==> config.mk <==
export PLATFORM = asap7
export DESIGN_NAME = marker_ctrl
export DESIGN_NICKNAME = d
export VERILOG_FILES = /design/src/rtl/marker_ctrl.sv
export SDC_FILE = /design/constraint.sdc
export NUM_CORES = 1
export LEC_CHECK = 0
export ABC_AREA = 1
export BUFFER_PORTS_ARGS = -buffer_cell BUFx4_ASAP7_75t_R
export CELL_PAD_IN_SITES_DETAIL_PLACEMENT = 2
export CELL_PAD_IN_SITES_GLOBAL_PLACEMENT = 2
export CORE_ASPECT_RATIO = 1.25
export CORE_MARGIN = 0.5
export CORE_UTILIZATION = 37
export CORNER = WC
export CTS_CLUSTER_DIAMETER = 30
export DETAILED_ROUTE_END_ITERATION = 12
export PLACE_DENSITY_LB_ADDON = 0.12
export SLEW_MARGIN = 20
export SYNTH_ARGS = -nofsm -noshare
export SYNTH_HDL_FRONTEND = slang
export SYNTH_SLANG_ARGS = --single-unit
==> constraint.sdc <==
# times in ps, capacitances in fF
create_clock -name clk -period 410 [get_ports clk]
set_input_delay 20.5 -clock clk [delete_from_list [all_inputs] [get_ports clk]]
set_output_delay 20.5 -clock clk [all_outputs]
set_load 1 [all_outputs]
==> src/rtl/marker_ctrl.sv <==
// Marker overlay scheduler: buffers one centroid per tracker and commits at most one
// per frame during vertical blanking, blanking the marker after a run of empty frames.
module marker_ctrl #(
  parameter int DISP_WIDTH   = 11,
  parameter int H_ACTIVE     = 640,
  parameter int V_ACTIVE     = 480,
  parameter int STALE_FRAMES = 4
) (
  input  logic                  clk,
  input  logic                  areset,
  input  logic                  frame_start,
  input  logic                  frame_end,
  input  logic [1:0]            mode,
  input  logic                  s0_valid,
  input  logic                  s1_valid,
  output logic                  s0_ready,
  output logic                  s1_ready,
  input  logic [DISP_WIDTH-1:0] s0_x,
  input  logic [DISP_WIDTH-1:0] s0_y,
  input  logic [DISP_WIDTH-1:0] s1_x,
  input  logic [DISP_WIDTH-1:0] s1_y,
  output logic [DISP_WIDTH-1:0] x_obj,
  output logic [DISP_WIDTH-1:0] y_obj,
  output logic                  marker_en,
  output logic                  active_src,
  output logic                  stale
);

  typedef enum logic [1:0] {IDLE, ACTIVE, COMMIT, BLANK} state_t;

  localparam logic [DISP_WIDTH-1:0] X_MAX = DISP_WIDTH'(H_ACTIVE - 1);
  localparam logic [DISP_WIDTH-1:0] Y_MAX = DISP_WIDTH'(V_ACTIVE - 1);
  localparam logic [3:0]            STALE_MAX = 4'(STALE_FRAMES);

  state_t                state_q, state_d;
  logic                  pv0_q, pv0_d, pv1_q, pv1_d;
  logic [DISP_WIDTH-1:0] px0_q, px0_d, py0_q, py0_d;
  logic [DISP_WIDTH-1:0] px1_q, px1_d, py1_q, py1_d;
  logic [DISP_WIDTH-1:0] x_q, x_d, y_q, y_d;
  logic                  en_q, en_d, src_q, src_d, stale_q, stale_d, rr_q, rr_d;
  logic [3:0]            cnt_q, cnt_d;
  logic                  xfer0, xfer1, use0, use1, drop0, drop1;

  function automatic logic [DISP_WIDTH-1:0] clamp(input logic [DISP_WIDTH-1:0] v,
                                                   input logic [DISP_WIDTH-1:0] lim);
    return (v > lim) ? lim : v;
  endfunction

  assign xfer0 = s0_valid & ~pv0_q;
  assign xfer1 = s1_valid & ~pv1_q;

  always_comb begin
    state_d = state_q;
    pv0_d   = pv0_q;
    pv1_d   = pv1_q;
    px0_d   = px0_q;
    py0_d   = py0_q;
    px1_d   = px1_q;
    py1_d   = py1_q;
    x_d     = x_q;
    y_d     = y_q;
    en_d    = en_q;
    src_d   = src_q;
    stale_d = stale_q;
    rr_d    = rr_q;
    cnt_d   = cnt_q;
    use0    = 1'b0;
    use1    = 1'b0;
    drop0   = 1'b0;
    drop1   = 1'b0;

    unique case (state_q)
      IDLE:    if (frame_start) state_d = ACTIVE;
      ACTIVE:  if (frame_end)   state_d = COMMIT;
      COMMIT:  state_d = BLANK;
      BLANK:   if (frame_start) state_d = ACTIVE;
      default: state_d = IDLE;
    endcase

    if (state_q == COMMIT) begin
      unique case (mode)
        2'b00: begin
          drop0   = 1'b1;
          drop1   = 1'b1;
          en_d    = 1'b0;
          stale_d = 1'b0;
          cnt_d   = 4'd0;
        end
        2'b01: begin
          use0  = pv0_q;
          drop1 = 1'b1;
        end
        2'b10: begin
          use1  = pv1_q;
          drop0 = 1'b1;
        end
        default: begin
          if (!rr_q) begin
            use0 = pv0_q;
            use1 = ~pv0_q & pv1_q;
          end else begin
            use1 = pv1_q;
            use0 = ~pv1_q & pv0_q;
          end
        end
      endcase

      if (use0 || use1) begin
        x_d     = use1 ? px1_q : px0_q;
        y_d     = use1 ? py1_q : py0_q;
        src_d   = use1;
        cnt_d   = 4'd0;
        en_d    = 1'b1;
        stale_d = 1'b0;
        if (mode == 2'b11) rr_d = ~use1;
      end else if (mode != 2'b00) begin
        if (cnt_q != STALE_MAX) cnt_d = cnt_q + 4'd1;
        if (cnt_d == STALE_MAX) begin
          en_d    = 1'b0;
          stale_d = 1'b1;
        end
      end
    end

    // A fresh transfer always lands in an empty slot, so it overrides any discard.
    if (use0 || drop0) pv0_d = 1'b0;
    if (use1 || drop1) pv1_d = 1'b0;
    if (xfer0) begin
      pv0_d = 1'b1;
      px0_d = clamp(s0_x, X_MAX);
      py0_d = clamp(s0_y, Y_MAX);
    end
    if (xfer1) begin
      pv1_d = 1'b1;
      px1_d = clamp(s1_x, X_MAX);
      py1_d = clamp(s1_y, Y_MAX);
    end
  end

  always_ff @(posedge clk or posedge areset) begin
    if (areset) begin
      state_q <= IDLE;
      pv0_q   <= 1'b0;
      pv1_q   <= 1'b0;
      x_q     <= '0;
      y_q     <= '0;
      en_q    <= 1'b0;
      src_q   <= 1'b0;
      stale_q <= 1'b0;
      rr_q    <= 1'b0;
      cnt_q   <= 4'd0;
    end else begin
      state_q <= state_d;
      pv0_q   <= pv0_d;
      pv1_q   <= pv1_d;
      x_q     <= x_d;
      y_q     <= y_d;
      en_q    <= en_d;
      src_q   <= src_d;
      stale_q <= stale_d;
      rr_q    <= rr_d;
      cnt_q   <= cnt_d;
    end
  end

  // Pending coordinates are qualified by pv*_q, so they need no reset.
  always_ff @(posedge clk) begin
    px0_q <= px0_d;
    py0_q <= py0_d;
    px1_q <= px1_d;
    py1_q <= py1_d;
  end

  assign s0_ready   = ~pv0_q;
  assign s1_ready   = ~pv1_q;
  assign x_obj      = x_q;
  assign y_obj      = y_q;
  assign marker_en  = en_q;
  assign active_src = src_q;
  assign stale      = stale_q;

endmodule

After elaboration in Yosys (flattened, before gate mapping):

Cells that the tools add are included.

* add/subtract/negate cells: 1
* order comparisons: 4
* eq/ne operators: 10
* multiplexer cells: 36
* bitwise gates (word level): 7
* reductions and logical operators: 14

Operator list (number)
* 4-bit 2-to-1 mux: 7
* 11-bit by 10-bit > comparator with 1-bit output, second input constant: 2
* 11-bit by 9-bit > comparator with 1-bit output, second input constant: 2
* 1-bit 2-to-1 mux: 22
* 11-bit 2-to-1 mux: 2
* 2-bit equality test, second input constant: 4
* 2-bit case mux with 3 select lines: 1
* 2-bit nonzero test: 3
* 2-bit OR reduction: 3
* 4-bit by 1-bit adder with 4-bit output, second input constant: 1
* 1-bit AND: 4
* 2-bit by 1-bit equality test with 1-bit output, second input constant: 2
* 4-bit by 3-bit equality test with 1-bit output, second input constant: 1
* 2-bit logical NOT: 2
* 2-bit 2-to-1 mux: 2
* 4-bit by 3-bit inequality test with 1-bit output, second input constant: 1
* 1-bit case mux with 2 select lines: 2
* 2-bit AND reduction: 2
* 1-bit logical OR: 3
* 1-bit inverter: 3
* 3-bit AND reduction: 1
* 2-bit by 1-bit inequality test with 1-bit output, second input constant: 1
* 2-bit inequality test, second input constant: 1

* register bits: 78
* output and inout bits: 27

Longest topological paths before layout:

Gate-level depths: netlist of run 1.

* depth after elaboration: 12
* gate-level depth with buffers: 8
* gate-level depth less buffers: 7

Least setup slack after synthesis of run 1:

Ideal clock, no wire load.

* path kind: register -> register
* start: register pv1_q
* end: register x_q[9] (netlist: x_obj[9])
* library setup time: 36.6 ps
* arrival: 334.0 ps
* data required time: 373.4 ps
* slack: 39.4 ps
* cell stages (with the launch flop): 7
* period minus slack after synthesis: 370.6 ps
* cells stage by stage: DFFASRHQNx1 > NOR2x2 > AOI21x1 > NOR2x2 > BUFx3 > OA21x2 > AOI21x1

* cells in the longest elaborated chain, start to end: 7

RTL lines
* start, declared: RTL line 36 `logic pv0_q, pv0_d, pv1_q, pv1_d;`
* start signal, assigned: RTL line 155 `pv1_q <= pv1_d;`
* 1-bit inverter: RTL line 103 `use0 = ~pv1_q & pv0_q;`
* 1-bit AND: RTL line 103
* 1-bit 2-to-1 mux: RTL line 98 `if (!rr_q) begin`
* 1-bit case mux with 2 select lines: RTL line 81 `unique case (mode)`
* 1-bit 2-to-1 mux: RTL line 80 `if (state_q == COMMIT) begin`
* 1-bit logical OR: RTL line 108 `if (use0 || use1) begin`
* 2-bit AND reduction (no line)
* end signal, assigned: RTL line 145 `x_q <= '0;`
* end signal, assigned: RTL line 156 `x_q <= x_d;`
* end, declared: RTL line 39 `logic [DISP_WIDTH-1:0] x_q, x_d, y_q, y_d;`

Parallel ways exist; a longest one is shown, timed or not. The select of a mux whose other input is x is not followed.
A chain may end at the register's enable or synchronous reset.

Worst setup path after layout of run 1:

* start: register state_q[1]
* end: register y_q[4] (netlist: y_obj[4])

* cells in the longest elaborated chain, start to end: 2

RTL lines
* start, declared: RTL line 35 `state_t state_q, state_d;`
* start signal, assigned: RTL line 153 `state_q <= state_d;`
* 2-bit equality test: RTL line 80
* 2-bit AND reduction (no line)
* end signal, assigned: RTL line 157 `y_q <= y_d;`
* end, declared: RTL line 39

Every way passes these cells.

==> results of run 1 <==
[synthesized netlist by cell type (2+ instances only)]
cell type,instances
INVx1,69
DFFHQNx1,44
NOR2x1,39
AO21x1,35
DFFASRHQNx1,34
OA21x2,28
AOI21x1,21
AND2x2,18
OAI21x1,18
AOI22x1,14
AND3x1,12
NAND2x1,10
OAI22x1,9
BUFx2,7
AO22x1,4
BUFx12f,4
NOR2x2,4
XOR2x2,4
BUFx3,3
NOR3x1,3
BUFx4f,2
INVx2,2
NAND3x1,2
OR4x1,2
[path summary, 6_finish.rpt]
path / end / slack (ps) / from / cells after the start
max reg2reg: y_obj[4]$_DFFE_PP0P_ / 25 / state_q[1]$_DFFE_PP0P_ / 6
min in group asynchronous: state_q[0]$_DFFE_PP0P_ / 30 / areset / 5
min reg2reg: py1_q[6]$_SDFFCE_PN1P_ / 77 / py1_q[6]$_SDFFCE_PN1P_ / 1
max: y_obj[4]$_DFFE_PP0P_ / 25 / state_q[1]$_DFFE_PP0P_ / 6
max in group asynchronous: x_obj[4]$_DFFE_PP0P_ / 281 / areset / 6
min: py0_q[2]$_SDFFCE_PN1P_ / 4 / s0_y[2] / 4
[kinds of logic (layout without fill, tap and decap cells)]
group,Yosys count,in the layout,synth area share (%)
AO/OA/AOI/OAI,130,130,26.2
XOR/XNOR,4,4,1.16
buffers and inverters,89,237,9.81
flip-flops,78,78,46.7
other,1,34,0.0794
AND/OR/NAND/NOR,93,93,16.0
[where the power goes]
part / switching, µW / total, µW / leakage, µW / internal, µW
Combinational: 180 / 360 / 0.541 / 179
Clock: 62.6 / 142 / 0.0422 / 79.4
Sequential: 43.0 / 339 / 0.220 / 296
[cell type report]
cell class              instances  area (µm²)  area share [%]
inverters                      72        3.24            4.43
clock inverters                 2       0.175           0.240
multi-input cells             227        23.9            32.8
clock buffers                  14        2.08            2.86
well taps                     100        2.92            3.99
flip-flops and latches         78        25.7            35.2
repair buffers                149        13.5            18.4
tie cells                      34        1.49            2.04
[what timing repair did]
item,4_1_cts,5_1_grt
resized for setup,0,0
hold endpoints to repair,44,12
endpoints found under the setup margin,0,0
hold buffers,50,4
[metrics by stage]
step | instance area [µm²] | util [%] | hold slack, ps | std cells
global route | 73.0 | 49.8 | 0.00164 | 676
detailed placement | 66.5 | 45.4 | 72.6 | 604
CTS | 72.4 | 49.4 | 2.24 | 670
finish | 73.0 | 49.8 | 4.32 | 676
floorplan | 56.6 | - | 32.0 | 428
global placement | 66.5 | 45.4 | 72.6 | 604
[per-layer routing]
metal,vias to the layer above,GRT usage [%]
M1,1597,-
M2,2133,16.9
M3,123,22.5
M4,65,1.62
M5,0,3.29
M6,0,0
M7,-,0
[flip-flops by register name, summed over array words and instances, names as in the netlist]
name and cells:
cnt_q 4, state_q 2, stale 1, px1_q 11, x_obj 11, rr_q 1
py0_q 11, pv1_q 1, pv0_q 1, px0_q 11, y_obj 11, marker_en 1
py1_q 11, active_src 1
[layout by cell type (no fill, tap or decap), types with 10 or more instances in the layout]
cell type     n
DFFASRHQNx1  34
NAND2x1      10
AOI22x1      14
AND2x2       18
INVx1        67
TIEHIx1      34
AOI21x1      21
OA21x2       28
BUFx4        87
OAI21x1      18
AND3x1       12
NOR2x1       39
AO21x1       35
DFFHQNx1     44
BUFx2        63
[worst max-delay path: stages, from the launching register on]
cell and delay (ps):
DFFASRHQNx1 100, INVx1 36, NAND2x1 54, NOR2x2 35, BUFx5 65, OA21x2 42, AOI21x1 18
==> flow_summary.ini, run 1 <==
[job]
max-cap-violations = 0

[drt]
drc = 0
drt-pass1-iter-count = 4
vias = 3918
drt-vias-per-instance = 5.80
m2_length_um = 410
drt-wirelength-per-cell_um = 1.84
antenna_left = 0
maxUsedRoutingLayer = M5
routed-wl-m4_um = 50
finalWirelength_mm = 1.25
drt_iter0_markers = 78
dr_wl_m3_um = 736

[sta]
slew_viol_final = 0
min_period_ps = 385
worst_pin_slew_ps = 118
rsz0062_at_grt = false
max_freq_mhz = 2600
skew_ps = 6.92
fin_crit_sh_pct = 93.9
setup_ws_ps = 25.1
hold_viol = 0
fin_tns_setup_ps = 0
setup_viol = 0
relSlewSlack_pct = 63.2

[setup_path]
crit_type = flip-flop to flip-flop
critPathArrivalTime_ps = 448
worstSetupEndpointType = flip-flop
cp.required_ps = 473
crit_path_max_fanout = 24
critPathLaunchType = flip-flop

[pwr]
irDropWorstVdd_mv = 4.41
p_leak_uw = 0.803
power_density_nw_per_um2 = 11500
power_uw = 841

[grt]
gr-total-overflow = 0
grt_pass1_wl_mm = 2.01
grt_use_total_pct = 9.30
first_global_vias = 4257
grt_max_degree = 35

[synth]
ys_seq_elements = 78
yosys.area.top_type_share_pct = 23.4
yosysSeqAreaShare_pct = 46.7
synth_area_leader_cell = DFFASRHQNx1
synthTopCellsByArea = DFFASRHQNx1 23%, DFFHQNx1 23%, NOR2x1 6.2%
async_flop_share_pct = 43.6
synthFlopType = DFFHQNx1
syn_area_um2 = 55.1
ys_types = 31
syn_avg_cell_area_um2 = 0.140
syn_inst = 395
synth-warning-count = 1

[cts]
clock_sinks = 78
cts.path.max_buffers = 2
clkSlewWorstSetupHoldPaths_ps = 37
cts_tree = done
ctsRootBufferMaster = BUFx4
cts_buffers = 9
cts_setup_buffers = 0
clock_latency_ps = 92
htree_levels = 3

[placement]
pre_cts_slack_ps = 28.7
port_buffers = 78
hpwl_um = 931
finalWeightedCongestion = 0.525

[floorplanning]
io_pins = 79
initial_core_util_pct = 37.6
die_w_um = 11.9
num_rows = 50
die_y_um = 14.6
dieArea_um2 = 175
coreArea_um2 = 147

[final_layout]
fill_cells = 1015
n_antenna_cell = 0
final_nets = 623
drive_above_1_share_pct = 39.4
syn_to_final_growth_pct = 32.5

[min_path]
hp-class = primary input to flip-flop

[run_status]
status = complete, no violations
Note: power is estimated with default switching activity, not from simulation.
==> run 2: changes to the inputs <==
- PLACE_DENSITY: unset -> 0.82
- PLACE_DENSITY_LB_ADDON: 0.12 -> unset
==> flow_summary.ini, run 2 (synthesis gave the netlist of run 1 again) <==
[final_layout]
fin_util_pct = 50.1
final_nets = 628
multi_input_area_um2 = 23.9
n_antenna_cell = 0
final_cell_mix = 87 x BUFx4, 68 x BUFx2, 66 x INVx1, 44 x DFFHQNx1, 39 x NOR2x1
finalNonFillerCells = 681
final_common_cell = BUFx4
syn_to_final_growth_pct = 33.1
final_area_um2 = 73.4
drive_above_1_share_pct = 40.1
seq_area_um2 = 25.7
fill_cells = 959

[sta]
slew_viol_final = 0
worst_pin_slew_ps = 110
fin_crit_sh_pct = 95.5
rsz0062_at_grt = false
hold_viol = 0
setup_viol = 0
relSlewSlack_pct = 65.7
max_freq_mhz = 2550
fin_tns_setup_ps = 0
min_period_ps = 392
skew_ps = 6.98

[cts]
cts_buffers = 9
clock_sinks = 78
ctsRootBufferMaster = BUFx4
clkSlewWorstSetupHoldPaths_ps = 38
clock_latency_ps = 94
cts_tree = done
cts_setup_buffers = 0
cts_resized = 0
htree_levels = 3
cts.path.max_buffers = 2

[drt]
drt-wirelength-per-cell_um = 1.89
drt-vias-per-instance = 5.96
drc = 0
antenna_left = 0
drt-pass1-iter-count = 2
vias = 4059
drt_iter0_markers = 94
finalWirelength_mm = 1.29

[job]
max-cap-violations = 0

[pwr]
power_density_nw_per_um2 = 11400
p_leak_uw = 0.810
irDropWorstVdd_mv = 4.37

[min_path]
hp-start = s1_y[9]
hp-class = primary input to flip-flop

[floorplanning]
num_rows = 50
dieArea_um2 = 175
die_w_um = 11.9
initial_core_util_pct = 37.6
io_pins = 79
coreArea_um2 = 147
die_y_um = 14.6

[setup_path]
worstSetupEndpointType = flip-flop
critPathArrivalTime_ps = 459
timing.rr.start = state_q[1]$_DFFE_PP0P_
cp.required_ps = 477
cp-startpoint = state_q[1]$_DFFE_PP0P_
critPathLaunchType = flip-flop
crit_path_max_fanout = 15
crit_type = flip-flop to flip-flop

[placement]
port_buffers = 78
hpwl_um = 905
place_inst = 604
finalWeightedCongestion = 0.521
place_area_um2 = 66.7

[grt]
grt_max_degree = 35
grt-busiest-layer = M3
m4_usage_pct = 2.30
gr-total-overflow = 0
grt_util_m3_pct = 21.6
grt_pass1_wl_mm = 2.06
m2_usage_pct = 18.5
first_global_vias = 4375
grt_use_total_pct = 9.49

[run_status]
status = complete, no violations
run 2: changes by cell type in the layout (fill, tap and decap cells not counted), sizes merged:
cell and delta:
BUF +4, INV +1
run 2: worst max-delay path, stage by stage, from the launching register on:
cell	delay [ps]
DFFASRHQNx1	106
INVx1	40
NAND2x1	44
NOR2x2	26
BUFx3	70
INVx3	30
NOR2x1	19
AO21x1	26
run 2: layer usage:
layer  wire length [µm]  part of all wire, %  vias up
M4                   70                  5.4       61
M5                   49                  3.8        0
M6                    0                    0        0
M3                  711                   55      168
M2                  456                   35     2223
M7                    0                    0        -
M1                    -                    -     1607
run 2: through the flow:
stage | power [µW] | setup slack [ps] | hold WS [ps]
6_report | 834 | 18.3 | 4.84
3_5_place_dp | 699 | 23.6 | 71.7
5_1_grt | 867 | 3.01 | 1.21
2_1_floorplan | 608 | 39.4 | 32.0
3_3_place_gp | 691 | 36.6 | 72.0
4_1_cts | 838 | 20.5 | 1.10
run 2: repair_timing:
item,4_1_cts,5_1_grt
endpoints found under the setup margin,0,0
hold buffers,56,3
hold endpoints to repair,65,12
run 2: worst paths after layout:
kind                                     endpoint  slack [ps]  cells after the start
min                        py1_q[8]$_SDFFCE_PN1P_           5                      4
max reg2reg                active_src$_DFFE_PP0P_          18                      7
max                        active_src$_DFFE_PP0P_          18                      7
max in group asynchronous    y_obj[0]$_DFFE_PP0P_         249                      7
min reg2reg                py1_q[7]$_SDFFCE_PN1P_          76                      1
min in group asynchronous       stale$_DFFE_PP0P_          30                      5
run 2: final cells by class:
type                    instances  area share [%]
tie cells                      34            2.03
multi-input cells             227            32.6
inverters                      72            4.43
flip-flops and latches         78            35.0
well taps                     100            3.97
repair buffers                154            19.1
clock inverters                 3           0.338
clock buffers                  13            2.50
run 2: report_power, final:
| group | leakage [µW] | switching [µW] | internal, µW | total [µW] |
|---|---|---|---|---|
| Sequential | 0.220 | 45.7 | 296 | 342 |
| Combinational | 0.552 | 177 | 181 | 359 |
| Clock | 0.0381 | 63.4 | 70.7 | 134 |
==> run 3: changes to the inputs <==
- BUFFER_PORTS_ARGS: -buffer_cell BUFx4_ASAP7_75t_R -> -buffer_cell BUFx2_ASAP7_75t_R
- CORE_MARGIN: 0.5 -> unset
==> flow_summary.ini, run 3 (synthesis gave the netlist of run 1 again) <==
[floorplanning]
dieArea_um2 = 202
die_w_um = 12.9
initial_core_util_pct = 37.6
num_rows = 50
io_pins = 79
die_y_um = 15.6
coreArea_um2 = 147

[placement]
place_area_um2 = 64.2
place_inst = 602
port_buffers = 78
hpwl_um = 918
pre_cts_slack_ps = 21.1
finalWeightedCongestion = 0.526

[pwr]
power_density_nw_per_um2 = 11300
irDropWorstVdd_mv = 3.85
p_leak_uw = 0.759

[cts]
cts.path.max_buffers = 2
cts_buffers = 9
clock_latency_ps = 93
htree_levels = 3
cts_resized = 0
cts_tree = done
ctsRootBufferMaster = BUFx4
clock_sinks = 78
clkSlewWorstSetupHoldPaths_ps = 37

[drt]
drt-pass1-iter-count = 2
drt-wirelength-per-cell_um = 1.97
antenna_left = 0
drt-vias-per-instance = 5.96
drt_iter0_markers = 45
vias = 4090
finalWirelength_mm = 1.35
drc = 0

[setup_path]
critPathMaxStageDelay_ps = 103
worstSetupEndpointType = flip-flop
critPathLaunchType = flip-flop
crit_type = flip-flop to flip-flop
cpMaxStageDelayCell = DFFASRHQNx1
crit_path_max_fanout = 10
cpMostUsedCell = BUFx2
critPathArrivalTime_ps = 468
crit_chain = BUFx2 -> AND2x2 -> BUFx3 -> AND3x1 -> AO22x1 -> BUFx2
crit_buf_inv = 3
cp.required_ps = 484
crit_family = buffers and inverters

[sta]
min_period_ps = 394
skew_ps = 6.88
relSlewSlack_pct = 65.7
hold_viol = 0
max_freq_mhz = 2540
fin_tns_setup_ps = 0
fin_crit_sh_pct = 96.1
slew_viol_final = 0
setup_viol = 0
worst_pin_slew_ps = 110
rsz0062_at_grt = false
setup_ws_ps = 15.9

[final_layout]
final_cell_mix = 153 x BUFx2, 66 x INVx1, 44 x DFFHQNx1, 39 x NOR2x1, 35 x AO21x1
final_nets = 633
finalNonFillerCells = 686
n_antenna_cell = 0
final_area_um2 = 71.4
drive_above_1_share_pct = 40.6
final_common_cell = BUFx2
fin_util_pct = 48.7
syn_to_final_growth_pct = 29.6

[min_path]
hp-class = primary input to flip-flop

[grt]
first_global_vias = 4404
grt_use_total_pct = 8.61
grt_max_degree = 35
grt_pass1_wl_mm = 2.20
gr-total-overflow = 0

[job]
max-cap-violations = 0

[run_status]
status = complete, no violations
run 3: where the power goes:
| part | internal [µW] | total [µW] | switching, µW |
|---|---|---|---|
| logic | 160 | 340 | 180 |
| clock network | 65.0 | 129 | 63.9 |
| registers | 296 | 342 | 45.8 |
run 3: worst paths after layout:
kind,slack [ps],depth (start not counted),start,to
worst max register to register,16,6,pv0_q$_DFFE_PP0P_,px0_q[8]$_SDFFCE_PN0P_
worst min register to register,77,1,py1_q[6]$_SDFFCE_PN1P_,py1_q[6]$_SDFFCE_PN1P_
worst min-delay path,3,4,s0_x[10],px0_q[7]$_SDFFCE_PN0P_
worst max-delay path,16,6,pv0_q$_DFFE_PP0P_,px0_q[8]$_SDFFCE_PN0P_
min in group asynchronous,15,5,areset,stale$_DFFE_PP0P_
max in group asynchronous,266,7,areset,x_obj[0]$_DFFE_PP0P_
run 3: cell type report:
class | instances | area, µm²
Fill cell | 1011 | 75.1
Clock buffer | 13 | 1.71
Tie cell | 34 | 1.49
Sequential cell | 78 | 25.7
Inverter | 72 | 3.25
Multi-Input combinational cell | 227 | 23.9
Clock inverter | 3 | 0.277
Tap cell | 100 | 2.92
Timing Repair Buffer | 159 | 12.1
run 3: timing repair:
action | CTS | global route
setup buffers | 0 | 0
hold endpoints to repair | 77 | 8
hold buffers | 64 | 2
run 3: worst register-to-register path, stage delays in order, from the launching register on:
cell and delay [ps]:
DFFASRHQNx1 103, BUFx2 46, AND2x2 54, BUFx3 54, AND3x1 56, AO22x1 37
BUFx2 26
run 3: metrics by stage:
stage,total power [µW],hold slack (ps)
after floorplan,608,32.0
final,810,3.02
after global placement,668,62.4
after detailed placement,675,62.7
after global routing,842,2.57
after CTS,811,1.49
run 3: layer usage:
layer | vias to the layer above | track usage [%] | routed length (µm)
M1 | 1617 | - | -
M2 | 2256 | 17.4 | 495
M3 | 157 | 19.2 | 725
M4 | 60 | 2.07 | 74
M5 | 0 | 2.95 | 55
M6 | 0 | 0 | 0
M7 | - | 0 | 0
